File: src/rtl/count_scheduler.sv
// count_scheduler: round-robin controller that lends one synchronous up-counter
// to NREQ requesters. The winner's terminal value is latched at grant. The
// counter then steps 0..target, and a one-cycle done pulse closes the run.
//
// Ports:
//   clk    - clock, all state changes on the rising edge
//   rst_n  - asynchronous active-low reset
//   req    - per-requester request level, held until done (drop to abort)
//   len    - packed terminal counts, slice i = len[i*WIDTH +: WIDTH]
//   gnt    - one-hot grant, zero when idle (registered)
//   busy   - high whenever the scheduler is not idle (registered)
//   count  - current counter value (registered)
//   done   - one-hot single-cycle completion pulse (registered)
module count_scheduler #(
    parameter int NREQ  = 4,
    parameter int WIDTH = 3
) (
    input  logic                  clk,
    input  logic                  rst_n,
    input  logic [NREQ-1:0]       req,
    input  logic [NREQ*WIDTH-1:0] len,
    output logic [NREQ-1:0]       gnt,
    output logic                  busy,
    output logic [WIDTH-1:0]      count,
    output logic [NREQ-1:0]       done
);

    localparam int unsigned PTR_W = (NREQ > 1) ? $clog2(NREQ) : 1;

    localparam logic [1:0] ST_IDLE = 2'd0;
    localparam logic [1:0] ST_RUN  = 2'd1;
    localparam logic [1:0] ST_DONE = 2'd2;

    localparam logic [PTR_W-1:0] LAST_RST = PTR_W'(NREQ - 1);

    logic [1:0]       state;
    logic [1:0]       state_nx;
    logic [PTR_W-1:0] last;
    logic [PTR_W-1:0] last_nx;
    logic [WIDTH-1:0] target;
    logic [WIDTH-1:0] target_nx;
    logic [WIDTH-1:0] count_nx;
    logic [NREQ-1:0]  gnt_nx;
    logic [NREQ-1:0]  done_nx;
    logic             busy_nx;

    logic [WIDTH-1:0] len_arr [NREQ];
    logic [PTR_W-1:0] win_idx;
    logic             win_valid;

    // Unpack the flat len bus into one terminal value per requester.
    for (genvar i = 0; i < NREQ; i++) begin : g_len
        assign len_arr[i] = len[i*WIDTH +: WIDTH];
    end

    // Round-robin pick: scan from last+1 upward with wrap. Scanning the
    // offsets from farthest to nearest lets the nearest hit overwrite, so
    // the first requester after the pointer wins.
    always_comb begin
        win_valid = 1'b0;
        win_idx   = '0;
        for (int k = NREQ; k >= 1; k--) begin
            if (req[PTR_W'((int'(last) + k) % NREQ)]) begin
                win_valid = 1'b1;
                win_idx   = PTR_W'((int'(last) + k) % NREQ);
            end
        end
    end

    // Next-state and next-output logic.
    always_comb begin
        state_nx  = state;
        last_nx   = last;
        target_nx = target;
        count_nx  = count;
        gnt_nx    = gnt;
        done_nx   = '0;
        busy_nx   = busy;

        case (state)
            ST_IDLE: begin
                if (win_valid) begin
                    state_nx  = ST_RUN;
                    last_nx   = win_idx;
                    target_nx = len_arr[win_idx];
                    count_nx  = '0;
                    gnt_nx    = NREQ'(1) << win_idx;
                    busy_nx   = 1'b1;
                end
            end

            ST_RUN: begin
                // last always names the current grantee while running.
                if (!req[last]) begin
                    state_nx = ST_IDLE;
                    gnt_nx   = '0;
                    busy_nx  = 1'b0;
                end else if (count == target) begin
                    state_nx = ST_DONE;
                    done_nx  = gnt;
                end else begin
                    count_nx = count + WIDTH'(1);
                end
            end

            ST_DONE: begin
                state_nx = ST_IDLE;
                gnt_nx   = '0;
                busy_nx  = 1'b0;
            end

            default: begin
                state_nx = ST_IDLE;
                gnt_nx   = '0;
                busy_nx  = 1'b0;
            end
        endcase
    end

    // State, pointer, target and output registers.
    always_ff @(posedge clk or negedge rst_n) begin
        if (!rst_n) begin
            state  <= ST_IDLE;
            last   <= LAST_RST;
            target <= '0;
            count  <= '0;
            gnt    <= '0;
            done   <= '0;
            busy   <= 1'b0;
        end else begin
            state  <= state_nx;
            last   <= last_nx;
            target <= target_nx;
            count  <= count_nx;
            gnt    <= gnt_nx;
            done   <= done_nx;
            busy   <= busy_nx;
        end
    end

endmodule
File: config.mk
export PLATFORM = asap7
export DESIGN_NAME = count_scheduler
export DESIGN_NICKNAME = d
export VERILOG_FILES = /design/src/rtl/count_scheduler.sv
export SDC_FILE = /design/constraint.sdc
export NUM_CORES = 1
export LEC_CHECK = 0
export BUFFER_PORTS_ARGS = -buffer_cell BUFx2_ASAP7_75t_R
export CORE_MARGIN = 1
export CORE_UTILIZATION = 58
export CORNER = TC
export DETAILED_ROUTE_END_ITERATION = 8
export PLACE_DENSITY = 0.86
export SLEW_MARGIN = 20
export SYNTH_ARGS = -nofsm -noshare
export SYNTH_HDL_FRONTEND = slang
export SYNTH_SLANG_ARGS = --single-unit
File: constraint.sdc
# times in ps, capacitances in fF
create_clock -name clk -period 635 [get_ports clk]
set_input_delay 127 -clock clk [delete_from_list [all_inputs] [get_ports clk]]
set_output_delay 127 -clock clk [all_outputs]
set_load 2 [all_outputs]
# ---- Word-level counts from Yosys, hierarchy flattened
# Index checks and enable logic that the tools add are counted.
dict set report classes {
  bitwise_logic 1
  reduce_logical 6
  n_eq_ne 7
  shifts 1
  muxes 42
  add_sub_neg 5
  magnitude_cmp 6
}
# op n
set ops {}
lappend ops {{$mux 4} 5}
lappend ops {{$lt 2x4->1 const B} 4}
lappend ops {{$mux 1} 15}
lappend ops {{$mux 3} 5}
lappend ops {{$mux 2} 7}
lappend ops {{$bmux 1 s2} 5}
lappend ops {{$ne 2x2->1 const B} 4}
lappend ops {{$pmux 4 s2} 1}
lappend ops {{$bmux 3 s2} 1}
lappend ops {{$pmux 3 s2} 1}
lappend ops {{$reduce_and 2->1} 3}
lappend ops {{$add 2x1->2 const B} 2}
lappend ops {{$add 2x2->2 const B} 2}
lappend ops {{$pmux 2 s2} 1}
lappend ops {{$reduce_and 4->1} 1}
lappend ops {{$shl 1x2->4 const A} 1}
lappend ops {{$add 3x1->3 const B} 1}
lappend ops {{$eq 3x3->1} 1}
lappend ops {{$ge 3x3->1 const B} 1}
lappend ops {{$lt 2x3->1 const B} 1}
lappend ops {{$ne 3x3->1 const B} 1}
lappend ops {{$not 2->3} 1}
lappend ops {{$eq 2x1->1 const B} 1}
lappend ops {{$logic_not 2->1} 1}
lappend ops {{2 further kinds} 2}
dict set report word_totals {
  out_inout_bits 12
  ff_bits 19
  input_bits 18
  wordCells 75
}

# ---- Logic depth before layout (Yosys ltp)
# Gate-level depths: netlist of the first run.
dict set report logic_depth {
  ltp_word 12
  depth_mapped 7
}

# ---- Worst setup path before layout of the first run
# OpenSTA, ideal clock, no wires.
dict set report synth_path {
  kind {input -> register}
  from {input req[3]}
  to {register target[0]}
  arrival_time_ps 304.6
  n_path_buf 1
  path_slack_ps 310.7
  cell_stages 6
  path_cell_list {BUFx6f -> OR4x2 -> NAND3x2 -> OR4x2 -> AO221x1 -> OA211x2}
}
dict set report synth_between {
  elab_chain_cells 11
  elab_cells_between_ends 25
  classes_between {mux: 23; bitwise: 1; reduce/logical: 1}
}
# element line_no
set synth_rtl {}
lappend synth_rtl {{from (decl)} 20} ;# input logic [NREQ-1:0] req,
lappend synth_rtl {{$bmux 1 s2} 63} ;# if (req[PTR_W'((int'(last) + k) % NREQ)]) begin
lappend synth_rtl {{$mux 1 (not written as such) (2 in series)} 63}
lappend synth_rtl {{$mux 2 (4 in series)} 63}
lappend synth_rtl {{$not 2->3 (not written as such)} 85} ;# target_nx = len_arr[win_idx];
lappend synth_rtl {{$bmux 3 s2} 85}
lappend synth_rtl {{$mux 3 (not written as such) (2 in series)} 85}
lappend synth_rtl {{to (signal assigned)} 133} ;# target <= target_nx;
lappend synth_rtl {{to (decl)} 40} ;# logic [WIDTH-1:0] target;
# Several ways; a longest one is shown, not always the timed one. The select of a mux whose other input is x is not followed.
# A chain may end at the register's enable or synchronous reset.

# ---- Worst setup path after layout of the first run
dict set report layout_path {
  from {register count[1]}
  to {output count[1]}
}
# element line_no
set layout_rtl {}
lappend layout_rtl {{from (decl)} 24} ;# output logic [WIDTH-1:0] count,
lappend layout_rtl {{from (signal assigned)} 134} ;# count <= count_nx;
# No word-level cell between the ends.

==> results by group, run 1 <==
Route
  – Wirelength per Cell: between 1 and 1.5 um
  – Remaining antenna violation count: 0
  – M2 WL: 104 um
  – Iter 0 DRT Violations: a little over 60
  – Drt first pass iters: 2
  – Routed via count: 1216
  – WL final: between 200 and 300 um
  – M3 routed WL: ~150 um
  – DRC violations left: 0
  – DR vias/cell: 6.02
  – M4 Wirelength: 35 um

Placement
  – IO Port Bufs: 29
  – Dpl hpwl: 243 um
  – Pre-CTS WS: slightly below 300 ps
  – Final GP Congestion: ~0.5
  – Cells after DPL: approximately 200

Worst setup path
  – Critical Path RT: a little over 500 ps
  – Crit start category: flip-flop
  – CP arrival: 180 ps
  – Critical Path End Type: primary output
  – Reg2reg setup slack: between 300 and 400 ps
  – Slowest cell on crit path: DFFASRHQNx1
  – Crit-path max FO: 4
  – Setup Crit Path Kind: reg2out
  – CP max stage delay: 76 ps
  – CP startpoint: count[1]$_DFFE_PN0P_
  – CP cell instances: INVx1 > BUFx2
  – Critical R2R Launch: last[0]$_DFFE_PN1P_

CTS
  – PostCTS Resize Cnt: 0
  – Clock transition at the registers of the reported paths: roughly 32 ps
  – H-tree lvl count: 1
  – Clock Path Buffers: 2
  – Root buf cell: BUFx2
  – Post-CTS setup buffer count: 0
  – Worst-skew pair later-pin latency: between 40 and 50 ps
  – CTS tree: done
  – Clock sinks: 19
  – CTS buffer count: 3
  – CTS Hold Bufs: 0

Power and ir drop
  – PwrDens: 9100 nW/um^2
  – Max IR drop VDD: ~4 mV
  – Pleak: 0.0126 uW

STA
  – Slew HR: between 70 and 80%
  – Setup ws final: about 330 ps
  – Setup tns final: 0 ps
  – Final Skew: roughly 3.8 ps
  – Minimum clock period: 307 ps
  – RSZ-0062 raised after global routing: false
  – Worst-Margin Slew: 87.1 ps
  – Achievable Freq: approximately 3.3 GHz
  – Pins Over Slew Limit: 0
  – Final Cycle Share: about half
  – Setup violators final: 0
  – Final Hold Viols: 0

Floorplan
  – Initial Util: between 60 and 70%
  – Die Ht: 7.37 um
  – Die area: between 50 and 60 um^2
  – Core area: between 20 and 30 um^2
  – Die Span X: ~7.4 um
  – # IOs: 30
  – Row count: 19

Cells and area
  – Fin cells: between 200 and 250
  – P&R area growth vs syn: 24.0%
  – Storage cell area: 7.20 um^2
  – Share of cells above drive strength 1: between 30% and 40%
  – Area of the multi-input gates: between 8 and 9 um^2
  – Commonest non-fill, non-tap cell in the layout: BUFx2
  – Commonest cells after routing, fill and taps aside: BUFx2 (32), INVx1 (23), DFFASRHQNx1 (19), TIEHIx1 (19), NAND2x1 (9)
  – Final #Nets: between 150 and 200
  – N_diodes: 0
  – Fillcell total: 148

Synth
  – Seq/Total Area, Yosys: between 40% and 50%
  – Synth Area per Inst: 0.143 um^2
  – Distinct cells, synth: 30
  – Ys Warns: 1
  – Synth Flop Type: DFFASRHQNx1
  – Cell Area, Synth: 16.8 um^2
  – #FFs+latches synth: 19
  – Asr flop ratio synth: 100%
  – Post-Syn Instances: 117

Min path
  – Type of the worst min-delay path: reg2reg
  – Hold wc startpoint: busy$_DFFE_PN0P_

Global routing
  – Largest net degree at the start of global routing: 20
  – Tot GR Track Use: approximately 7.5%
  – Vias in the first global route: around 1200
  – Overflow after GRT: 0
  – First-pass GRT wire length: 503 um

Job
  – Maxcap violations: 0

Outcome
  – Outcome: completed
[layout make-up]
class	count	area share [%]
sequential	19	34.7
multi-input combinational	70	38.9
inverter	23	4.84
tap	38	5.33
timing repair buffer	29	10.2
clock buffer	4	2.04
tie	19	4.00
[worst max-delay path: cells and delay by family, from the launching register on]
kind / cells / cell delay [ps]
flip-flops: 1 / 76
buffers and inverters: 2 / 58
[report_power, final]
group	internal, uW	total (uW)	switching [uW]	leakage [uW]
Clock	11.5	22.1	10.6	0.000512
Combinational	48.1	100	52.0	0.00901
Sequential	48.9	67.0	18.1	0.00307
Total	108	189	80.7	0.0126
[cells in the mapped netlist, types with 2 or more instances]
cell,n,area (um^2)
AND2x2,7,0.612
AND3x1,2,0.175
AO221x1,8,1.17
AO32x1,2,0.233
BUFx2,2,0.146
DFFASRHQNx1,19,7.20
INVx1,23,1.01
NAND2x1,9,0.787
NOR2x1,8,0.700
OA211x2,5,0.583
OA21x2,3,0.306
OAI21x1,4,0.467
OAI22x1,4,0.583
OR3x1,2,0.175
OR4x2,2,0.233
XNOR2x2,3,0.481
[final timing paths]
| check | depth (start not counted) | end |
|---|---|---|
| max | 2 | count[1] |
| min reg2reg | 1 | busy$_DFFE_PN0P_ |
| min | 1 | busy$_DFFE_PN0P_ |
| max reg2reg | 4 | target[1]$_DFFE_PN0P_ |
| max in group asynchronous | 1 | last[1]$_DFFE_PN1P_ |
| min in group asynchronous | 1 | count[0]$_DFFE_PN0P_ |
[layer usage]
metal | vias to the layer above | global-route usage [%] | share of wire [%]
M1 | 475 | - | -
M6 | 0 | 0 | 0
M5 | 0 | 2.69 | 3.0
M2 | 657 | 16.1 | 35
M4 | 7 | 2.87 | 12
M3 | 77 | 15.0 | 50
M7 | - | 0 | 0
[cell families after synthesis]
family,Yosys count,synth area share (%)
compound gates,30,23.2
flops,19,43.0
buf+inv,27,8.44
other cells,1,0.261
xor+xnor,3,2.87
simple gates,37,22.2
[stage by stage]
step	util, %	power (uW)	hold slack [ps]	cell area, um^2
2_1_floorplan	-	152	55.2	17.5
3_3_place_gp	74.2	166	58.7	20.4
3_5_place_dp	74.2	167	60.6	20.4
4_1_cts	75.8	189	59.1	20.8
5_1_grt	75.8	195	60.2	20.8
6_report	75.8	189	59.1	20.8
[registers in the layout, indices dropped and copies added, names as in the netlist]
register / count
done: 4
gnt: 4
count: 3
target: 3
last: 2
state: 2
busy: 1
Note: power is estimated with default switching activity, not from simulation.
==> run 2, diff against run 1 <==
Settings changed: CORE_UTILIZATION 58 to 54, PLACE_DENSITY 0.86 to 0.81.
Clock period 635 ps to 290 ps, I/O delays scaled along.
==> results by group, run 2 (synthesized netlist as in run 1, its figures left out) <==
Outcome
  – Outcome: completed

Worst setup path
  – Critical Path RT: 321 ps (-187 ps)
  – CP max stage delay: 97 ps (+20 ps)
  – Crit-path max FO: 10 (+6)
  – Critical Path End Type: flip-flop
  – Crit-path most repeated cell: AO221x1
  – Setup Crit Path Kind: reg2reg
  – CP cell instances: AO221x1 > AO32x1 > AO221x1 > OA211x2
  – Slowest cell on crit path: DFFASRHQNx1
  – Crit start category: flip-flop
  – CP arrival: 310 ps (+130 ps)

STA
  – Setup tns final: 0 ps (unchanged)
  – RSZ-0062 raised after global routing: false
  – Final Hold Viols: 0 (unchanged)
  – Final Skew: 3.42 ps (-0.423 ps)
  – Setup violators final: 0 (unchanged)
  – Pins Over Slew Limit: 0 (unchanged)
  – Slew HR: 73.0% (+0.17 points)
  – Achievable Freq: 3.58 GHz
  – Final Cycle Share: a little over nine tenths
  – Minimum clock period: between 200 and 300 ps
  – Worst-Margin Slew: 86.6 ps (-0.537 ps)

Job
  – Maxcap violations: 0 (unchanged)

Power and ir drop
  – PwrDens: 20100 nW/um^2 (+120%)
  – Max IR drop VDD: 9.50 mV (+140%)
  – Pleak: 0.0128 uW (+1.8%)

Floorplan
  – # IOs: 30 (unchanged)
  – Die Span X: 7.57 um (+2.6%)
  – Die Ht: 7.57 um (+2.6%)
  – Core area: 29.7 um^2 (+8.5%)
  – Initial Util: 56.3% (-4.8 points)
  – Die area: 57.3 um^2 (+5.4%)
  – Row count: 20 (+1)

CTS
  – Clock sinks: 19 (unchanged)
  – CTS buffer count: 3 (unchanged)
  – Clock Path Buffers: 2 (unchanged)
  – CTS tree: done
  – PostCTS Resize Cnt: 0 (unchanged)
  – Clock transition at the registers of the reported paths: 34 ps (+2 ps)
  – Root buf cell: BUFx2
  – CTS Hold Bufs: 0 (unchanged)
  – Post-CTS setup buffer count: 0 (unchanged)
  – Worst-skew pair later-pin latency: 46 ps (about the same)
  – H-tree lvl count: 1 (unchanged)

Route
  – Highest routed layer: M5
  – M3 routed WL: 160 um (+8.1%)
  – WL final: 308 um (+3.7%)
  – Drt first pass iters: 4 (+2)
  – M4 Wirelength: 34 um (-2.9%)
  – DRC violations left: 0 (unchanged)
  – Routed via count: 1233 (+1.4%)
  – Remaining antenna violation count: 0 (unchanged)
  – M2 WL: 104 um (unchanged)
  – DR vias/cell: 5.99 (-0.57%)
  – Iter 0 DRT Violations: 58 (-6.5%)
  – Wirelength per Cell: 1.50 um (+1.7%)

Global routing
  – Tot GR Track Use: 6.95% (-0.52 points)
  – Largest net degree at the start of global routing: 20 (unchanged)
  – Overflow after GRT: 0 (unchanged)
  – First-pass GRT wire length: 522 um (+3.8%)
  – Vias in the first global route: 1179 (-0.92%)

Cells and area
  – Post-layout instance area: 21.0 um^2 (+1.1%)
  – Fin cells: 206 (+2.0%)
  – Commonest non-fill, non-tap cell in the layout: BUFx2
  – Final design utilization: 70.6% (-5.1 points)
  – Share of cells above drive strength 1: 36.1% (+0.78 points)
  – N_diodes: 0 (unchanged)
  – P&R area growth vs syn: 25.4%
  – Regs by FF count: done x4, gnt x4
  – Final #Nets: 185 (+1.1%)
  – Commonest cells after routing, fill and taps aside: BUFx2 (32), INVx1 (23), DFFASRHQNx1 (19), TIEHIx1 (19), NAND2x1 (9)

Placement
  – Final GP Congestion: 0.513 (+2.1%)
  – Post-DP Area: 20.6 um^2 (+1.1%)
  – IO Port Bufs: 29 (unchanged)
  – Cells after DPL: 202 (+2.0%)
  – Dpl hpwl: 259 um (+6.5%)

Min path
  – Type of the worst min-delay path: in2async
-- run 2: worst paths after layout --
| check | from | to | slack [ps] | cells after the start |
|---|---|---|---|---|
| worst max-delay path | last[0]$_DFFE_PN1P_ | target[1]$_DFFE_PN0P_ | 10 | 4 |
| worst min-delay path | rst_n | state[0]$_DFFE_PN0P_ | 14 | 1 |
| worst max register to register | last[0]$_DFFE_PN1P_ | target[1]$_DFFE_PN0P_ | 10 | 4 |
| worst min register to register | busy$_DFFE_PN0P_ | busy$_DFFE_PN0P_ | 55 | 1 |
| max in group asynchronous | rst_n | last[0]$_DFFE_PN1P_ | 225 | 1 |
| min in group clk | busy$_DFFE_PN0P_ | busy$_DFFE_PN0P_ | 55 | 1 |
-- run 2: area by class of cell --
type	count	area (um^2)
Clock buffer	4	0.423
Tap cell	40	1.17
Fill cell	173	8.73
Sequential cell	19	7.20
Multi-Input combinational cell	70	8.09
Tie cell	19	0.831
Timing Repair Buffer	31	2.29
Inverter	23	1.01
-- run 2: report_power, final --
part | leakage [uW] | total, uW | internal [uW] | switching (uW)
combinational | 0.00924 | 227 | 110 | 117
sequential | 0.00307 | 144 | 107 | 37.4
clock | 0.000512 | 49.9 | 25.1 | 24.7
-- run 2: critical path: cells and delay by family (launching register included) --
kind,cells,cell delay (ps)
AOI/OAI and AO/OA,4,167
DFF,1,97
-- run 2: metal layers --
| layer | GRT usage, % | up-vias |
|---|---|---|
| M5 | 2.69 | 0 |
| M1 | - | 479 |
| M6 | 0 | 0 |
| M7 | 0 | - |
| M4 | 2.21 | 11 |
| M3 | 14.4 | 89 |
| M2 | 14.8 | 654 |
-- run 2: stage by stage --
stage | power, uW | hold slack [ps] | setup slack (ps)
6_report | 421 | 13.9 | 10.5
3_5_place_dp | 373 | 57.5 | 17.2
3_3_place_gp | 368 | 56.9 | 24.0
5_1_grt | 438 | 14.5 | 4.09
4_1_cts | 421 | 15.9 | 12.3
2_1_floorplan | 334 | 31.3 | 31.7
==> run 3, diff against run 2 <==
Settings changed: CORE_UTILIZATION 54 to 49, PLACE_DENSITY 0.81 to 0.77.
Clock period 290 ps to 230 ps, I/O delays scaled along.
==> results by group, run 3 (synthesized netlist as in run 1, its figures left out) <==
Worst setup path
  – CP arrival: 282 ps (-29 ps)
  – Critical R2R Launch: last[0]$_DFFE_PN1P_
  – RR Endpoint: count[2]$_DFFE_PN0P_
  – CP max stage delay: 66 ps (-31 ps)
  – R2R cell count: 6 (+2)
  – Slowest cell on crit path: DFFASRHQNx1
  – Crit start category: flip-flop
  – Worst Path Buf+Inv: 1 (+1)
  – Crit-path max FO: 10 (unchanged)
  – Critical Path RT: 259 ps (-62 ps)
  – Critical Path End Type: flip-flop
  – Setup Crit Path Kind: reg2reg
  – Delay-heaviest family, CP: compound AO/OA/AOI/OAI gates
  – Reg2reg setup slack: -23 ps (-33 ps)
  – CP cell instances: BUFx6f > NAND2x1 > OA211x2 > OR5x1 > OA21x2 > OAI21x1

Route
  – DRC violations left: 0 (unchanged)
  – DR vias/cell: 5.76 (-3.7%)
  – Drt first pass iters: 4 (unchanged)
  – Remaining antenna violation count: 0 (unchanged)
  – Routed via count: 1331 (+7.9%)
  – WL final: 331 um (+7.5%)
  – Iter 0 DRT Violations: 12 (-79%)
  – Wirelength per Cell: 1.43 um (-4.2%)

CTS
  – Clock transition at the registers of the reported paths: 35 ps (about the same)
  – Clock Path Buffers: 2 (unchanged)
  – Root buf cell: BUFx2
  – CTS tree: done
  – Worst-skew pair later-pin latency: 46 ps (about the same)
  – H-tree lvl count: 1 (unchanged)
  – Clock sinks: 19 (unchanged)
  – CTS buffer count: 3 (unchanged)

Cells and area
  – Share of cells above drive strength 1: 45.5% (+9.4 points)
  – Commonest non-fill, non-tap cell in the layout: BUFx2
  – Final #Nets: 208 (+12%)
  – P&R area growth vs syn: 38.7%
  – Storage cell area: 7.20 um^2 (unchanged)
  – Final design utilization: 70.9% (+0.30 points)
  – Commonest cells after routing, fill and taps aside: BUFx2 (31), BUFx3 (25), INVx1 (22)
  – Fillcell total: 185 (+6.9%)
  – Area of the multi-input gates: 8.16 um^2 (+0.90%)
  – N_diodes: 0 (unchanged)
  – Fin cells: 231 (+12%)
  – Regs by FF count: done x4, gnt x4

Global routing
  – GRT M3 Usage: 15.1% (+0.72 points)
  – GRT busiest layer: M3
  – M2 Usage GRT: 13.2% (-1.6 points)
  – Vias in the first global route: 1296 (+9.9%)
  – Overflow after GRT: 0 (unchanged)
  – Tot GR Track Use: 6.93% (-0.018 points)
  – First-pass GRT wire length: 542 um (+3.8%)
  – Largest net degree at the start of global routing: 20 (unchanged)
  – M4 GRT Util: 2.85% (+0.64 points)

Outcome
  – Failing checks: setup timing
  – Outcome: finished with violations

Min path
  – Type of the worst min-delay path: in2async

Placement
  – Final GP Congestion: 0.499 (-2.7%)
  – Dpl hpwl: 271 um (+4.7%)
  – Pre-CTS WS: -19.8 ps (-36.9 ps)
  – Cells after DPL: 221 (+9.4%)
  – IO Port Bufs: 29 (unchanged)

STA
  – Pins Over Slew Limit: 0 (unchanged)
  – Setup ws final: -22.5 ps (-33.0 ps)
  – Final Skew: 3.77 ps (+0.352 ps)
  – Final Cycle Share: 110% (+13 points)
  – Slew HR: 73.1% (+0.12 points)
  – Achievable Freq: 3.96 GHz (+11%)
  – RSZ-0062 raised after global routing: true
  – Minimum clock period: 253 ps (-27.0 ps)
  – Worst-Margin Slew: 86.2 ps (-0.370 ps)
  – Final Hold Viols: 0 (unchanged)
  – Setup violators final: 16 (+16)

Power and ir drop
  – PwrDens: 26200 nW/um^2 (+31%)
  – Pleak: 0.0159 uW (+24%)
  – Max IR drop VDD: 13.3 mV (+40%)
  – Total power: 609 uW (+45%)

Floorplan
  – # IOs: 30 (unchanged)
  – Row count: 21 (+5.0%)
  – Die area: 61.6 um^2 (+7.5%)
  – Core area: 32.8 um^2 (+10%)
  – Die Ht: 7.85 um (+3.7%)
  – Die Span X: 7.85 um (+3.7%)
  – Initial Util: 51.1% (-5.2 points)

Job
  – Maxcap violations: 0 (unchanged)
[run 3: area by class of cell]
cell class / count / area share [%]
tie cells: 19 / 3.58
inverters: 23 / 4.39
multi-input cells: 70 / 35.1
repair buffers: 54 / 18.8
clock buffers: 4 / 1.82
well taps: 42 / 5.27
flip-flops and latches: 19 / 31.0
[run 3: worst max path at each step]
| stage | depth (start not counted) | from | slack, ps | end |
|---|---|---|---|---|
| 6_report | 6 | last[0]$_DFFE_PN1P_ | -23 | count[2]$_DFFE_PN0P_ |
| 5_1_grt | 5 | last[1]$_DFFE_PN1P_ | -27 | target[1]$_DFFE_PN0P_ |
| 4_1_cts | 6 | last[0]$_DFFE_PN1P_ | -21 | count[2]$_DFFE_PN0P_ |
| 3_5_place_dp | 5 | last[1]$_DFFE_PN1P_ | -20 | target[2]$_DFFE_PN0P_ |
| 3_3_place_gp | 6 | last[0]$_DFFE_PN1P_ | -16 | count[2]$_DFFE_PN0P_ |
| 2_1_floorplan | 6 | last[1]$_DFFE_PN1P_ | -23 | target[0]$_DFFE_PN0P_ |
[run 3: metrics by stage]
step	hold slack (ps)	area [um^2]	TNS, ps
6_report	3.17	23.2	-175
5_1_grt	4.03	23.2	-262
4_1_cts	3.92	22.9	-151
3_5_place_dp	57.7	22.2	-155
3_3_place_gp	57.2	22.2	-103
2_1_floorplan	19.3	17.6	-144
[run 3: routing by layer]
layer | up-vias | wire length (um)
M3 | 92 | 168
M4 | 11 | 41
M5 | 0 | 13
M6 | 0 | 0
M7 | - | 0
M2 | 703 | 108
M1 | 525 | -
[run 3: timing repair]
item,4_1_cts,5_1_grt
hold buffers,0,0
gates cloned,0,0
endpoints found under the setup margin,18,19
gates resized for setup,3,1
setup buffers,2,4
pin swaps,3,7
[run 3: report_power, final]
| part | total (uW) | switching, uW | internal, uW |
|---|---|---|---|
| Combinational | 376 | 177 | 199 |
| Clock | 63.3 | 31.6 | 31.7 |
| Sequential | 170 | 35.1 | 135 |
| Total | 609 | 244 | 365 |
